## config.mk

```make
export PLATFORM = ihp-sg13g2
export DESIGN_NAME = fifo_ctrl
export DESIGN_NICKNAME = d
export VERILOG_FILES = /design/src/rtl/fifo_pkg.sv /design/src/rtl/fifo_ctrl.sv
export SDC_FILE = /design/constraint.sdc
export NUM_CORES = 1
export LEC_CHECK = 0
export BUFFER_PORTS_ARGS = -buffer_cell sg13g2_buf_2
export CORE_AREA = 17 17 80 83
export CTS_CLUSTER_DIAMETER = 50
export CTS_CLUSTER_SIZE = 7
export DETAILED_ROUTE_END_ITERATION = 8
export DIE_AREA = 0 0 97 100
export MAX_ROUTING_LAYER = Metal4
export PLACE_DENSITY = 0.58
export SKIP_CTS_REPAIR_TIMING = 1
export SYNTH_ARGS = -nofsm -noshare
export SYNTH_HDL_FRONTEND = slang
export SYNTH_SLANG_ARGS = --single-unit
export TNS_END_PERCENT = 5
```

## constraint.sdc

```tcl
create_clock -name clk -period 2.2 [get_ports clk]
set_clock_uncertainty 0.05 [all_clocks]
set_input_delay 0 -clock clk [delete_from_list [all_inputs] [get_ports clk]]
set_output_delay 0 -clock clk [all_outputs]
set_load 0.01 [all_outputs]
```

## src/rtl/fifo_pkg.sv

```systemverilog
// -----------------------------------------------------------------------------
// fifo_pkg
// Shared sizing constants and types for the 8-deep byte FIFO controller.
//   ADDR_WIDTH : byte-slot address width
//   DEPTH      : number of byte slots (2**ADDR_WIDTH)
//   WR_STRIDE  : byte slots consumed by one 16-bit write (fixed at 2)
//   addr_t     : byte-slot pointer type
//   cnt_t      : occupancy type, one bit wider than a pointer (0..DEPTH)
// -----------------------------------------------------------------------------
package fifo_pkg;

    localparam int ADDR_WIDTH = 3;
    localparam int DEPTH      = 2 ** ADDR_WIDTH;
    localparam int WR_STRIDE  = 2;

    typedef logic [ADDR_WIDTH-1:0] addr_t;
    typedef logic [ADDR_WIDTH:0]   cnt_t;

endpackage

```

## src/rtl/fifo_ctrl.sv

```systemverilog
// -----------------------------------------------------------------------------
// fifo_ctrl
// Pointer and occupancy controller for the byte FIFO register file. Each
// accepted write fills two consecutive byte slots; each accepted read drains
// one byte slot.
// Ports:
//   clk     in  : system clock, rising edge
//   reset   in  : synchronous active-high reset
//   wr      in  : write request (one 16-bit word)
//   rd      in  : read request (one byte)
//   err_clr in  : clears sticky ovf/udf
//   w_en    out : register file write enable (wr & ~full)
//   w_addr  out : write pointer, low byte slot of the word
//   r_addr  out : read pointer
//   full    out : fewer than WR_STRIDE free slots
//   empty   out : no bytes stored
//   count   out : bytes stored, 0..DEPTH
//   ovf     out : sticky, write requested while full
//   udf     out : sticky, read requested while empty
// -----------------------------------------------------------------------------
module fifo_ctrl
    import fifo_pkg::*;
(
    input  logic  clk,
    input  logic  reset,
    input  logic  wr,
    input  logic  rd,
    input  logic  err_clr,
    output logic  w_en,
    output addr_t w_addr,
    output addr_t r_addr,
    output logic  full,
    output logic  empty,
    output cnt_t  count,
    output logic  ovf,
    output logic  udf
);

    // Signed, one bit wider than cnt_t so the +2/-1 arithmetic never wraps.
    typedef logic signed [ADDR_WIDTH+1:0] cnt_ext_t;

    localparam cnt_t FULL_THRESH = cnt_t'(DEPTH - WR_STRIDE);

    addr_t    w_ptr_r;
    addr_t    r_ptr_r;
    cnt_t     cnt_r;
    logic     ovf_r;
    logic     udf_r;

    logic     wa_s;
    logic     ra_s;
    cnt_ext_t cnt_ext_s;
    cnt_t     cnt_next_s;
    logic     ovf_next_s;
    logic     udf_next_s;

    // Status flags and accept terms, all judged on pre-edge occupancy.
    always_comb begin
        empty = (cnt_r == cnt_t'(0));
        full  = (cnt_r > FULL_THRESH);
        wa_s  = wr & ~full;
        ra_s  = rd & ~empty;
    end

    // Occupancy update; a simultaneous accepted write and read nets +1.
    always_comb begin
        cnt_ext_s  = cnt_ext_t'(cnt_r)
                   + (wa_s ? cnt_ext_t'(WR_STRIDE) : cnt_ext_t'(0))
                   - (ra_s ? cnt_ext_t'(1)         : cnt_ext_t'(0));
        cnt_next_s = cnt_t'(cnt_ext_s);
    end

    // Sticky error flags: a new error event beats a same-cycle clear.
    always_comb begin
        if (wr & full) begin
            ovf_next_s = 1'b1;
        end else if (err_clr) begin
            ovf_next_s = 1'b0;
        end else begin
            ovf_next_s = ovf_r;
        end

        if (rd & empty) begin
            udf_next_s = 1'b1;
        end else if (err_clr) begin
            udf_next_s = 1'b0;
        end else begin
            udf_next_s = udf_r;
        end
    end

    // State register: pointers wrap modulo DEPTH by natural truncation.
    // w_ptr only ever moves in steps of two, so it stays even and the upper
    // byte of a word (w_ptr+1) never straddles the wrap.
    always_ff @(posedge clk) begin
        if (reset) begin
            w_ptr_r <= addr_t'(0);
            r_ptr_r <= addr_t'(0);
            cnt_r   <= cnt_t'(0);
            ovf_r   <= 1'b0;
            udf_r   <= 1'b0;
        end else begin
            if (wa_s) begin
                w_ptr_r <= w_ptr_r + addr_t'(WR_STRIDE);
            end
            if (ra_s) begin
                r_ptr_r <= r_ptr_r + addr_t'(1);
            end
            cnt_r <= cnt_next_s;
            ovf_r <= ovf_next_s;
            udf_r <= udf_next_s;
        end
    end

    // Output mapping; w_en stays combinational so the register file writes
    // on the same edge that advances the write pointer.
    always_comb begin
        w_en   = wa_s;
        w_addr = w_ptr_r;
        r_addr = r_ptr_r;
        count  = cnt_r;
        ovf    = ovf_r;
        udf    = udf_r;
    end

endmodule

```

# Word level (Yosys, flattened, before mapping)
# Cells that the tools add are included.
[op_classes]
n_addsub = 4
n_lt_le_gt_ge = 1
mux = 5
bitwise = 6
reduce_logical = 3
[ops]
columns = ["op", "n"]
rows = [
  ["$add A4 B2 Y4", 1],
  ["$and A1 B1 Y1", 4],
  ["$gt A4 B3 Y1 const B", 1],
  ["$logic_not A4 Y1", 1],
  ["$mux W1", 4],
  ["$reduce_bool A2 Y1", 2],
  ["$sub A4 B2 Y4", 1],
  ["$add A3 B1 Y3 const B", 1],
  ["$add A3 B2 Y3 const B", 1],
  ["$mux W2", 1],
  ["$not A1 Y1", 2],
]
[word_totals]
regBits = 12
in_bits = 5
output_inout_bits = 15
elab_cells = 24

# Logic depth before layout (Yosys ltp)
# Gate-level depths: netlist of the first run.
[logic_depth]
depth_word = 6
depth_mapped = 5
ltp_nobuf = 4

# Worst setup path after synthesis of the first run
# Ideal clock, no wire load.
[synth_path]
path_kind = "register to register"
start = "register cnt_r[3] (netlist: count[3])"
end = "register r_ptr_r[2] (netlist: r_addr[2])"
setup_time_ps = 124
arrival_time_ps = 712
t_required_ps = 2026
path_slack_ps = 1314
stages_incl_launch_ff = 6
path_buffers = 1
synth_period_minus_slack_ps = 886
cell_sequence = "dfrbpq_1 > buf_8 > or4_1 > nand4_1 > xor2_1 > nor2_1"
[synth_between]
elab_chain_cells = 3
[synth_rtl]
columns = ["element", "line", "source"]
rows = [
  ["start, declared", "fifo_ctrl.sv:46", "cnt_t cnt_r;"],
  ["start signal, assigned", "fifo_ctrl.sv:99", "cnt_r <= cnt_t'(0);"],
  ["start signal, assigned", "fifo_ctrl.sv:109", "cnt_r <= cnt_next_s;"],
  ["$logic_not A4 Y1", "fifo_ctrl.sv:59", "empty = (cnt_r == cnt_t'(0));"],
  ["$not A1 Y1", "fifo_ctrl.sv:62", "ra_s = rd & ~empty;"],
  ["$and A1 B1 Y1", "fifo_ctrl.sv:62", ""],
  ["end signal, assigned", "fifo_ctrl.sv:98", "r_ptr_r <= addr_t'(0);"],
  ["end signal, assigned", "fifo_ctrl.sv:107", "r_ptr_r <= r_ptr_r + addr_t'(1);"],
  ["end, declared", "fifo_ctrl.sv:45", "addr_t r_ptr_r;"],
]
# Every way passes these cells.
# A chain may end at the register's enable or synchronous reset.

# Final worst setup path of the first run
[layout_path]
start = "register cnt_r[1] (netlist: count[1])"
end = "register r_ptr_r[2] (netlist: r_addr[2])"
# Same word-level chain as after synthesis.

==> results by group, run 1 <==
Global routing
  • Vias in the first global route: 613
  • GRT Metal3 Usage: 6.19%
  • Largest net degree at the start of global routing: 9
  • Initial antenna violation count: 0
  • Total gr overflow: 0
  • Gr usage total: 5.04%
  • First-pass GRT wire length: 3.68 mm
  • Global route hottest layer: Metal2
  • Metal4 usage: 0%
  • Global-route Metal2 utilization: 8.47%

Status
  • Outcome: completed

Timing
  • Least-Margin Pin Slew: 0.164 ns
  • Tcrit/Tclk final: 47.2%
  • Max-fanout violation count: 0
  • Unrepaired setup endpoints after global routing: no
  • FMAX: 963 MHz
  • Fin Setup TNS: 0 ns
  • Min Tclk post-route: 1.04 ns
  • Final setup violation count: 0
  • Relative max-transition margin: 93.5%
  • Max Slew Vio Count: 0
  • Final hold viol count: 0

Routing
  • Total Routed Length: 2.22 mm
  • Via/cell ratio: 5.22
  • DRC: 0
  • Wirelength per Cell: 20.4 um
  • Post-route ant nets: 0
  • Iter 0 DRT Violations: 58
  • TritonRoute pass-1 iters: 4
  • Vias: 569

Worst setup path
  • Startpoint types: flip-flop
  • Slowest Stage Delay on Critical Path: 0.22 ns
  • Endpoint class of the critical path: flip-flop
  • Critical path fanouts, max: 8
  • Worst EP required: 2.20 ns
  • Crit path DAT: 1.03 ns
  • Crit path buffers/inverters: 1
  • Cell Chain, Critical Path: buf_1, or4_1, nand4_1, xor2_1, nor2_1
  • WS Path Type: flip-flop to flip-flop
  • Delay-heaviest family, CP: simple AND/OR/NAND/NOR gates
  • Highest-delay cell along the critical path: dfrbpq_1

Power
  • Leak Pwr: 148 nW
  • Power Density: 301 nW/um2
  • Logic pwr share: 16.7%
  • Pwr Total: 435 uW
  • Switching pwr: 85.3 uW
  • Switch share: 19.6%
  • Pint: 350 uW
  • Clock network power share: 16.1%
  • Flop pwr share: 67.2%
  • Max VDD drop: 0.00160 V

Place
  • Port bufs: 18
  • DPL Wire Length: 1.84 mm
  • Routability Congestion: 0.648
  • Post-DP Area: 1380 um2
  • Dpl cells: 103

Clock tree
  • Clock Path Buffers: 2
  • H-tree levels: 1
  • Clock Pin Slew Worst Setup and Hold Paths: 0.06 ns
  • Clk Latency, worst-skew pair: 0.16 ns
  • Num CTS Buffers: 3
  • Sink Count: 11
  • Root Driver: buf_2
  • CTS tree: built

Flow run
  • Max-Cap Viols: 0

Die
  • Core Area: 3770 um2
  • # IOs: 20
  • Die Ht: 100 um
  • Die area: 9700 um2
  • Initial Util: 31.1%
  • Die width: 97 um
  • FP Rows: 16
  • Tap Count: 0

Logic synthesis
  • Warnings from Yosys: 1
  • Synth cell types: 27
  • Number of synthesized register bits: 11
  • Register area share after synthesis: 45.9%
  • Gate Count Post-Synth: 74
  • Netlist Area Pre-Place: 1170 um2
  • Synth Area per Inst: 15.9 um2

Final layout
  • Final Non-Filler Cells: 109
  • Commonest non-fill, non-tap cells in the layout: 21 x buf_2, 11 x dfrbpq_1, 11 x tiehi
  • Final instance area: 1450 um2
  • N_diodes: 0
  • Syn-to-layout area delta: 23.3%
  • Layout net count: 115
  • Commonest non-fill, non-tap cell in the layout: buf_2
  • Share of cells above drive strength 1: 21.1%
  • Final core occ: 38.4%

Worst hold path
  • Hold Crit Class: primary input to flip-flop
[synthesized netlist by cell type (all sizes together)]
| master | count | area (um2) |
|---|---|---|
| nand3 | 3 | 27.2 |
| a21oi | 3 | 27.2 |
| a22oi | 2 | 21.7 |
| tiehi | 1 | 7.26 |
| buf | 5 | 70.8 |
| inv | 2 | 10.9 |
| nor4 | 2 | 21.8 |
| o21ai | 3 | 27.2 |
| a21o | 1 | 12.7 |
| nand2b | 4 | 36.3 |
| xnor2 | 2 | 29.0 |
| nor2 | 10 | 72.6 |
| or4 | 1 | 14.5 |
| nor2b | 7 | 67.1 |
| mux2 | 1 | 18.1 |
| nand2 | 2 | 14.5 |
| or2 | 1 | 10.9 |
| tielo | 1 | 7.26 |
| dfrbpq | 11 | 539 |
| xor2 | 4 | 58.1 |
| and2 | 3 | 27.2 |
| nand4 | 1 | 10.9 |
| nor3 | 3 | 27.2 |
| a221oi | 1 | 14.5 |
[power groups by stage]
stage	Sequential (mW)	Clock (mW)	Combinational [mW]
after floorplan	0.301	0	0.0451
after global placement	0.297	0	0.0704
after detailed placement	0.298	0	0.0709
after CTS	0.292	0.0749	0.0714
after global routing	0.293	0.0827	0.0825
final	0.292	0.0703	0.0725
[stage by stage]
| step | hold slack, ns | setup WS [ns] |
|---|---|---|
| 2_1_floorplan | 0.0107 | 1.31 |
| 3_3_place_gp | 0.116 | 1.22 |
| 3_5_place_dp | 0.118 | 1.19 |
| 4_1_cts | -0.0682 | 1.16 |
| 5_1_grt | 0.0143 | 1.06 |
| 6_report | 0.0181 | 1.16 |
[final timing paths]
kind / start / end / slack (ns) / depth (start not counted)
setup / recovery: count[1] / r_addr[2] / 1.16 / 5
hold / removal: err_clr / ovf / 0.02 / 4
setup reg to reg: count[1] / r_addr[2] / 1.16 / 5
hold reg to reg: ovf / ovf / 0.29 / 2
[layout make-up]
| class | count | area [um2] |
|---|---|---|
| fill | 254 | 2330 |
| sequential | 11 | 539 |
| multi-input combinational | 54 | 539 |
| timing repair buffer | 26 | 240 |
| tie | 12 | 87.1 |
| clock buffer | 3 | 27.2 |
| inverter | 2 | 10.9 |
| clock inverter | 1 | 5.44 |
[state kept, by name (all words and copies together) (netlist names)]
name    count
count       4
r_addr      3
w_addr      2
ovf         1
udf         1
[worst reg2reg max path, delay by kind of cell, from the launching register on]
| family | cells | stage delay, ns |
|---|---|---|
| flops | 1 | 0.22 |
| simple gates | 3 | 0.36 |
| xor+xnor | 1 | 0.12 |
| buf+inv | 1 | 0.17 |
[kinds of logic (layout without fill, tap and decap cells)]
logic type	after synthesis	count (layout)	share of synthesized area, %
other	2	12	1.24
buffers and inverters	7	32	6.96
and+or+nand+nor	37	37	28.1
muxes	1	1	1.55
DFF	11	11	45.9
AOI/OAI and AO/OA	10	10	8.80
xor gates and xnor gates	6	6	7.42
[layer usage]
layer	part of all wire, %	wire length (um)	up-vias
Metal2	49	1080	251
Metal1	-	-	312
Metal5	0	0	-
Metal3	51	1130	6
Metal4	0.54	12	0
Note: power is estimated with default switching activity, not from simulation.
==> run 2, diff against run 1 <==
Clock period 2.2 ns to 1.1 ns, I/O delays scaled along.
==> results by group, run 2 (synthesis gave the netlist of run 1 again) <==
Power
  • Max VDD drop: 0.00324 V (was 0.00160 V)
  • Power Density: 602 nW/um2 (was 301 nW/um2)
  • Pwr Total: 872 uW (was 435 uW)
  • Leak Pwr: 148 nW (about the same)

Final layout
  • Share of cells above drive strength 1: 21.1% (unchanged)
  • Commonest non-fill, non-tap cell in the layout: buf_2 (unchanged)
  • Filler Cells Inserted: 258 (was 254)
  • N_diodes: 0 (unchanged)
  • Max reg flops: 4 (unchanged)
  • Final instance area: 1450 um2 (unchanged)
  • Commonest non-fill, non-tap cells in the layout: 21 x buf_2, 11 x dfrbpq_1, 11 x tiehi (unchanged)
  • Syn-to-layout area delta: 23.3% (unchanged)
  • Layout net count: 115 (unchanged)

Global routing
  • Largest net degree at the start of global routing: 9 (unchanged)
  • Gr usage total: 4.96% (was 5.04%)
  • Initial antenna violation count: 0 (unchanged)
  • Vias in the first global route: 609 (was 613)
  • Total gr overflow: 0 (unchanged)
  • First-pass GRT wire length: 3.59 mm (was 3.68 mm)

Timing
  • Unrepaired setup endpoints after global routing: no (unchanged)
  • Final setup violation count: 0 (unchanged)
  • Max Slew Vio Count: 0 (unchanged)
  • FMAX: 1010 MHz
  • Min Tclk post-route: 0.987 ns
  • Tcrit/Tclk final: 89.7%
  • Fin Setup TNS: 0 ns (unchanged)
  • Max-fanout violation count: 0 (unchanged)
  • Least-Margin Pin Slew: 0.173 ns (was 0.164 ns)
  • Final hold viol count: 0 (unchanged)
  • Relative max-transition margin: 93.1% (was 93.5%)
  • Setup ws final: 0.113 ns (was 1.16 ns)

Routing
  • Metal2 wire length: 1.02 mm (was 1.08 mm)
  • Metal3 WL post-DR: 1.14 mm (was 1.13 mm)
  • Metal4 WL: 37 um (was 12 um)
  • Post-route ant nets: 0 (unchanged)
  • Vias: 561 (was 569)
  • TritonRoute pass-1 iters: 4 (unchanged)
  • Iter 0 DRT Violations: 65 (was 58)
  • Total Routed Length: 2.20 mm (was 2.22 mm)
  • DRC: 0 (unchanged)
  • Via/cell ratio: 5.15 (was 5.22)
  • Wirelength per Cell: 20.2 um (was 20.4 um)

Worst setup path
  • Cell Chain, Critical Path: dlygate4sd3_1, buf_2, nor2b_2, mux2_1, a21o_1, a21oi_1 (was buf_1, or4_1, nand4_1, xor2_1, nor2_1)
  • Crit path DAT: 0.99 ns (was 1.03 ns)
  • Origin of the critical flop-to-flop path: count[2] (was count[1])
  • Delay-heaviest family, CP: buffers and inverters (was simple AND/OR/NAND/NOR gates)
  • Highest-delay cell along the critical path: dlygate4sd3_1 (was dfrbpq_1)
  • Critical path fanouts, max: 5 (was 8)
  • WS Path Type: primary input to flip-flop (was flip-flop to flip-flop)
  • Critical Path Source: wr (was count[1])
  • Startpoint types: primary input (was flip-flop)
  • Worst EP required: 1.10 ns (was 2.20 ns)
  • Endpoint class of the critical path: flip-flop (unchanged)
  • Crit path buffers/inverters: 2 (was 1)
  • Slowest Stage Delay on Critical Path: 0.35 ns (was 0.22 ns)

Die
  • # IOs: 20 (unchanged)
  • Initial Util: 31.1% (unchanged)
  • Die width: 97 um (unchanged)
  • FP Rows: 16 (unchanged)
  • Die Ht: 100 um (unchanged)
  • Core Area: 3770 um2 (unchanged)
  • Tap Count: 0 (unchanged)
  • Die area: 9700 um2 (unchanged)

Place
  • Routability Congestion: 0.667 (was 0.648)
  • DPL Wire Length: 1.76 mm (was 1.84 mm)
  • Post-DP Area: 1380 um2 (unchanged)
  • Place WS: 0.169 ns (was 1.19 ns)
  • Port bufs: 18 (unchanged)

Flow run
  • Max-Cap Viols: 0 (unchanged)

Worst hold path
  • Worst hold start: err_clr (unchanged)
  • Hold Crit Class: primary input to flip-flop (unchanged)

Clock tree
  • Clock Path Buffers: 2 (unchanged)
  • Num CTS Buffers: 3 (unchanged)
  • H-tree levels: 1 (unchanged)
  • Clock Pin Slew Worst Setup and Hold Paths: 0.07 ns (was 0.06 ns)
  • CTS tree: built (unchanged)
  • Clk Latency, worst-skew pair: 0.17 ns (was 0.16 ns)
  • Sink Count: 11 (unchanged)
  • Root Driver: buf_2 (unchanged)

Status
  • Outcome: completed (unchanged)
-- run 2: power breakdown --
group / switching (mW) / internal, mW
clock network: 0.0859 / 0.0573
logic: 0.0672 / 0.0705
registers: 0.0200 / 0.571
-- run 2: final timing paths --
kind                    to  slack, ns  cells after the start
setup / recovery  count[2]       0.11                      6
hold / removal         udf       0.01                      4
setup reg to reg  count[1]       0.14                      5
hold reg to reg        ovf       0.29                      2
-- run 2: metrics by stage --
| stage | std cells | utilization (%) | hold WS [ns] |
|---|---|---|---|
| after floorplan | 84 | - | 0.0107 |
| after global placement | 103 | 36.6 | 0.0981 |
| after detailed placement | 103 | 36.6 | 0.0940 |
| after CTS | 107 | 37.5 | -0.0971 |
| after global routing | 109 | 38.4 | 0.0131 |
| final | 109 | 38.4 | 0.0134 |
-- run 2: per-layer routing --
metal / part of all wire (%) / GRT usage [%]
Metal2: 46 / 8.04
Metal3: 52 / 6.30
Metal4: 1.7 / 0
Metal5: 0 / -
-- run 2: tightest hold or removal path, cell delays in order --
cell and delay (ns):
buf_2 0.05, inv_1 0.03, a22oi_1 0.08, nor2_1 0.04
-- run 2: area by class of cell --
cell class	count	area, um2	area share (%)
sequential	11	539	37.2
multi-input combinational	54	539	37.2
timing repair buffer	26	240	16.5
tie	12	87.1	6.02
clock buffer	3	27.2	1.88
inverter	2	10.9	0.752
clock inverter	1	5.44	0.376
==> run 3, diff against run 2 <==
Settings changed: SETUP_SLACK_MARGIN from default to 0.2.
==> results by group, run 3 (synthesis gave the netlist of run 1 again) <==
Final layout
  • Multi-input gate area: 546 um2 (was 539 um2)
  • Layout net count: 119 (was 115)
  • Commonest non-fill, non-tap cell in the layout: buf_2 (unchanged)
  • Max reg flops: 4 (unchanged)
  • Final core occ: 40.0% (was 38.4%)
  • Final instance area: 1510 um2 (was 1450 um2)
  • Filler Cells Inserted: 250 (was 258)
  • Commonest non-fill, non-tap cells in the layout: 22 x buf_2, 11 x tiehi, 10 x nor2_1 (was 21 x buf_2, 11 x dfrbpq_1, 11 x tiehi)
  • FF+latch area: 544 um2 (was 539 um2)
  • Share of cells above drive strength 1: 26.5% (was 21.1%)
  • Final Non-Filler Cells: 113 (was 109)
  • Syn-to-layout area delta: 28.4% (was 23.3%)
  • N_diodes: 0 (unchanged)

Worst setup path
  • Worst EP required: 1.10 ns (about the same)
  • Critical path fanouts, max: 5 (unchanged)
  • Startpoint types: flip-flop (was primary input)
  • Worst reg2reg path endpoint: r_addr[2] (was count[1])
  • Reg2Reg Setup Slack: 0.20 ns (was 0.14 ns)
  • WS Path Type: flip-flop to flip-flop (was primary input to flip-flop)
  • Endpoint class of the critical path: flip-flop (unchanged)
  • Worst Setup EP: r_addr[2] (was count[2])
  • Origin of the critical flop-to-flop path: count[3] (was count[2])
  • R2r worst-path depth: 4 (was 5)
  • Critical Path Source: count[3] (was wr)
  • Crit path DAT: 0.90 ns (was 0.99 ns)

Place
  • DPL Wire Length: 1.76 mm (unchanged)
  • Dpl cells: 103 (unchanged)
  • Port bufs: 18 (unchanged)
  • Place WS: 0.169 ns (unchanged)
  • Routability Congestion: 0.667 (unchanged)
  • Post-DP Area: 1380 um2 (unchanged)

Clock tree
  • Clk Latency, worst-skew pair: 0.17 ns (about the same)
  • CTS tree: built (unchanged)
  • Clock Pin Slew Worst Setup and Hold Paths: 0.07 ns (about the same)
  • Sink Count: 11 (unchanged)
  • Root Driver: buf_2 (unchanged)
  • Clock Path Buffers: 2 (unchanged)
  • H-tree levels: 1 (unchanged)
  • Num CTS Buffers: 3 (unchanged)

Routing
  • DRC: 0 (unchanged)
  • Iter 0 DRT Violations: 82 (was 65)
  • Via/cell ratio: 5.19 (was 5.15)
  • TritonRoute pass-1 iters: 4 (unchanged)
  • Post-route ant nets: 0 (unchanged)
  • Wirelength per Cell: 19.8 um (was 20.2 um)
  • Total Routed Length: 2.24 mm (was 2.20 mm)
  • Vias: 586 (was 561)

Power
  • Max VDD drop: 0.00256 V (was 0.00324 V)
  • Switch share: 19.9% (was 19.8%)
  • Power Density: 587 nW/um2 (was 602 nW/um2)
  • Leak Pwr: 146 nW (was 148 nW)
  • Pint: 708 uW (was 699 uW)
  • Clock network power share: 16.4% (about the same)
  • Flop pwr share: 67.1% (was 67.8%)
  • Logic pwr share: 16.6% (was 15.8%)
  • Switching pwr: 176 uW (was 173 uW)
  • Pwr Total: 885 uW (was 872 uW)

Die
  • Die Ht: 100 um (unchanged)
  • Initial Util: 31.1% (unchanged)
  • Die width: 97 um (unchanged)
  • Core Area: 3770 um2 (unchanged)
  • # IOs: 20 (unchanged)
  • FP Rows: 16 (unchanged)
  • Tap Count: 0 (unchanged)
  • Die area: 9700 um2 (unchanged)

Timing
  • Fin Setup TNS: 0 ns (unchanged)
  • Max Slew Vio Count: 0 (unchanged)
  • Unrepaired setup endpoints after global routing: yes (was no)
  • Final hold viol count: 0 (unchanged)
  • Max-fanout violation count: 0 (unchanged)
  • Tcrit/Tclk final: 81.7% (was 89.7%)
  • Least-Margin Pin Slew: 0.174 ns (was 0.173 ns)
  • Relative max-transition margin: 93.1% (about the same)
  • Final setup violation count: 0 (unchanged)
  • Min Tclk post-route: 0.899 ns (was 0.987 ns)
  • FMAX: 1110 MHz (was 1010 MHz)
  • Hold slack: 0.0127 ns (was 0.0134 ns)
  • Setup ws final: 0.201 ns (was 0.113 ns)

Global routing
  • Gr usage total: 4.96% (unchanged)
  • Largest net degree at the start of global routing: 9 (unchanged)
  • First-pass GRT wire length: 3.59 mm (unchanged)
  • Initial antenna violation count: 0 (unchanged)
  • Vias in the first global route: 609 (unchanged)
  • Total gr overflow: 0 (unchanged)

Status
  • Outcome: completed (unchanged)

Worst hold path
  • Hold Crit Class: primary input to flip-flop (unchanged)

Flow run
  • Max-Cap Viols: 0 (unchanged)
-- run 3: critical path, stage by stage, from the launching register on --
cell,delay (ns)
dfrbpq_1,0.24
or4_1,0.16
nand4_1,0.15
xor2_1,0.12
nor2_1,0.06
-- run 3: how the worst min path moves through the flow --
stage	slack, ns	cells past startpoint	from	end
after floorplan	0.01	1	reset	count[1]
after global placement	0.1	2	reset	count[0]
after detailed placement	0.09	2	reset	count[0]
after CTS	-0.1	2	reset	count[0]
after global routing	0.01	4	err_clr	udf
final	0.01	4	err_clr	udf
-- run 3: final cells by class --
| class | instances | share of cell area (%) |
|---|---|---|
| tie | 12 | 5.78 |
| inverter | 2 | 0.722 |
| timing repair buffer | 30 | 19.0 |
| multi-input combinational | 54 | 36.2 |
| clock inverter | 1 | 0.361 |
| sequential | 11 | 36.1 |
| clock buffer | 3 | 1.81 |
-- run 3: power groups by stage --
stage | Sequential, mW | Clock, mW | Combinational [mW]
after floorplan | 0.602 | 0 | 0.0902
after global placement | 0.601 | 0 | 0.134
after detailed placement | 0.602 | 0 | 0.134
after CTS | 0.590 | 0.156 | 0.135
after global routing | 0.594 | 0.176 | 0.163
final | 0.593 | 0.145 | 0.146
-- run 3: metal layers --
layer   up-vias  track usage (%)  wire [um]
Metal1      320                -          -
Metal2      251             8.04       1010
Metal3       15             6.30       1170
Metal4        0                0         51
Metal5        -                -          0
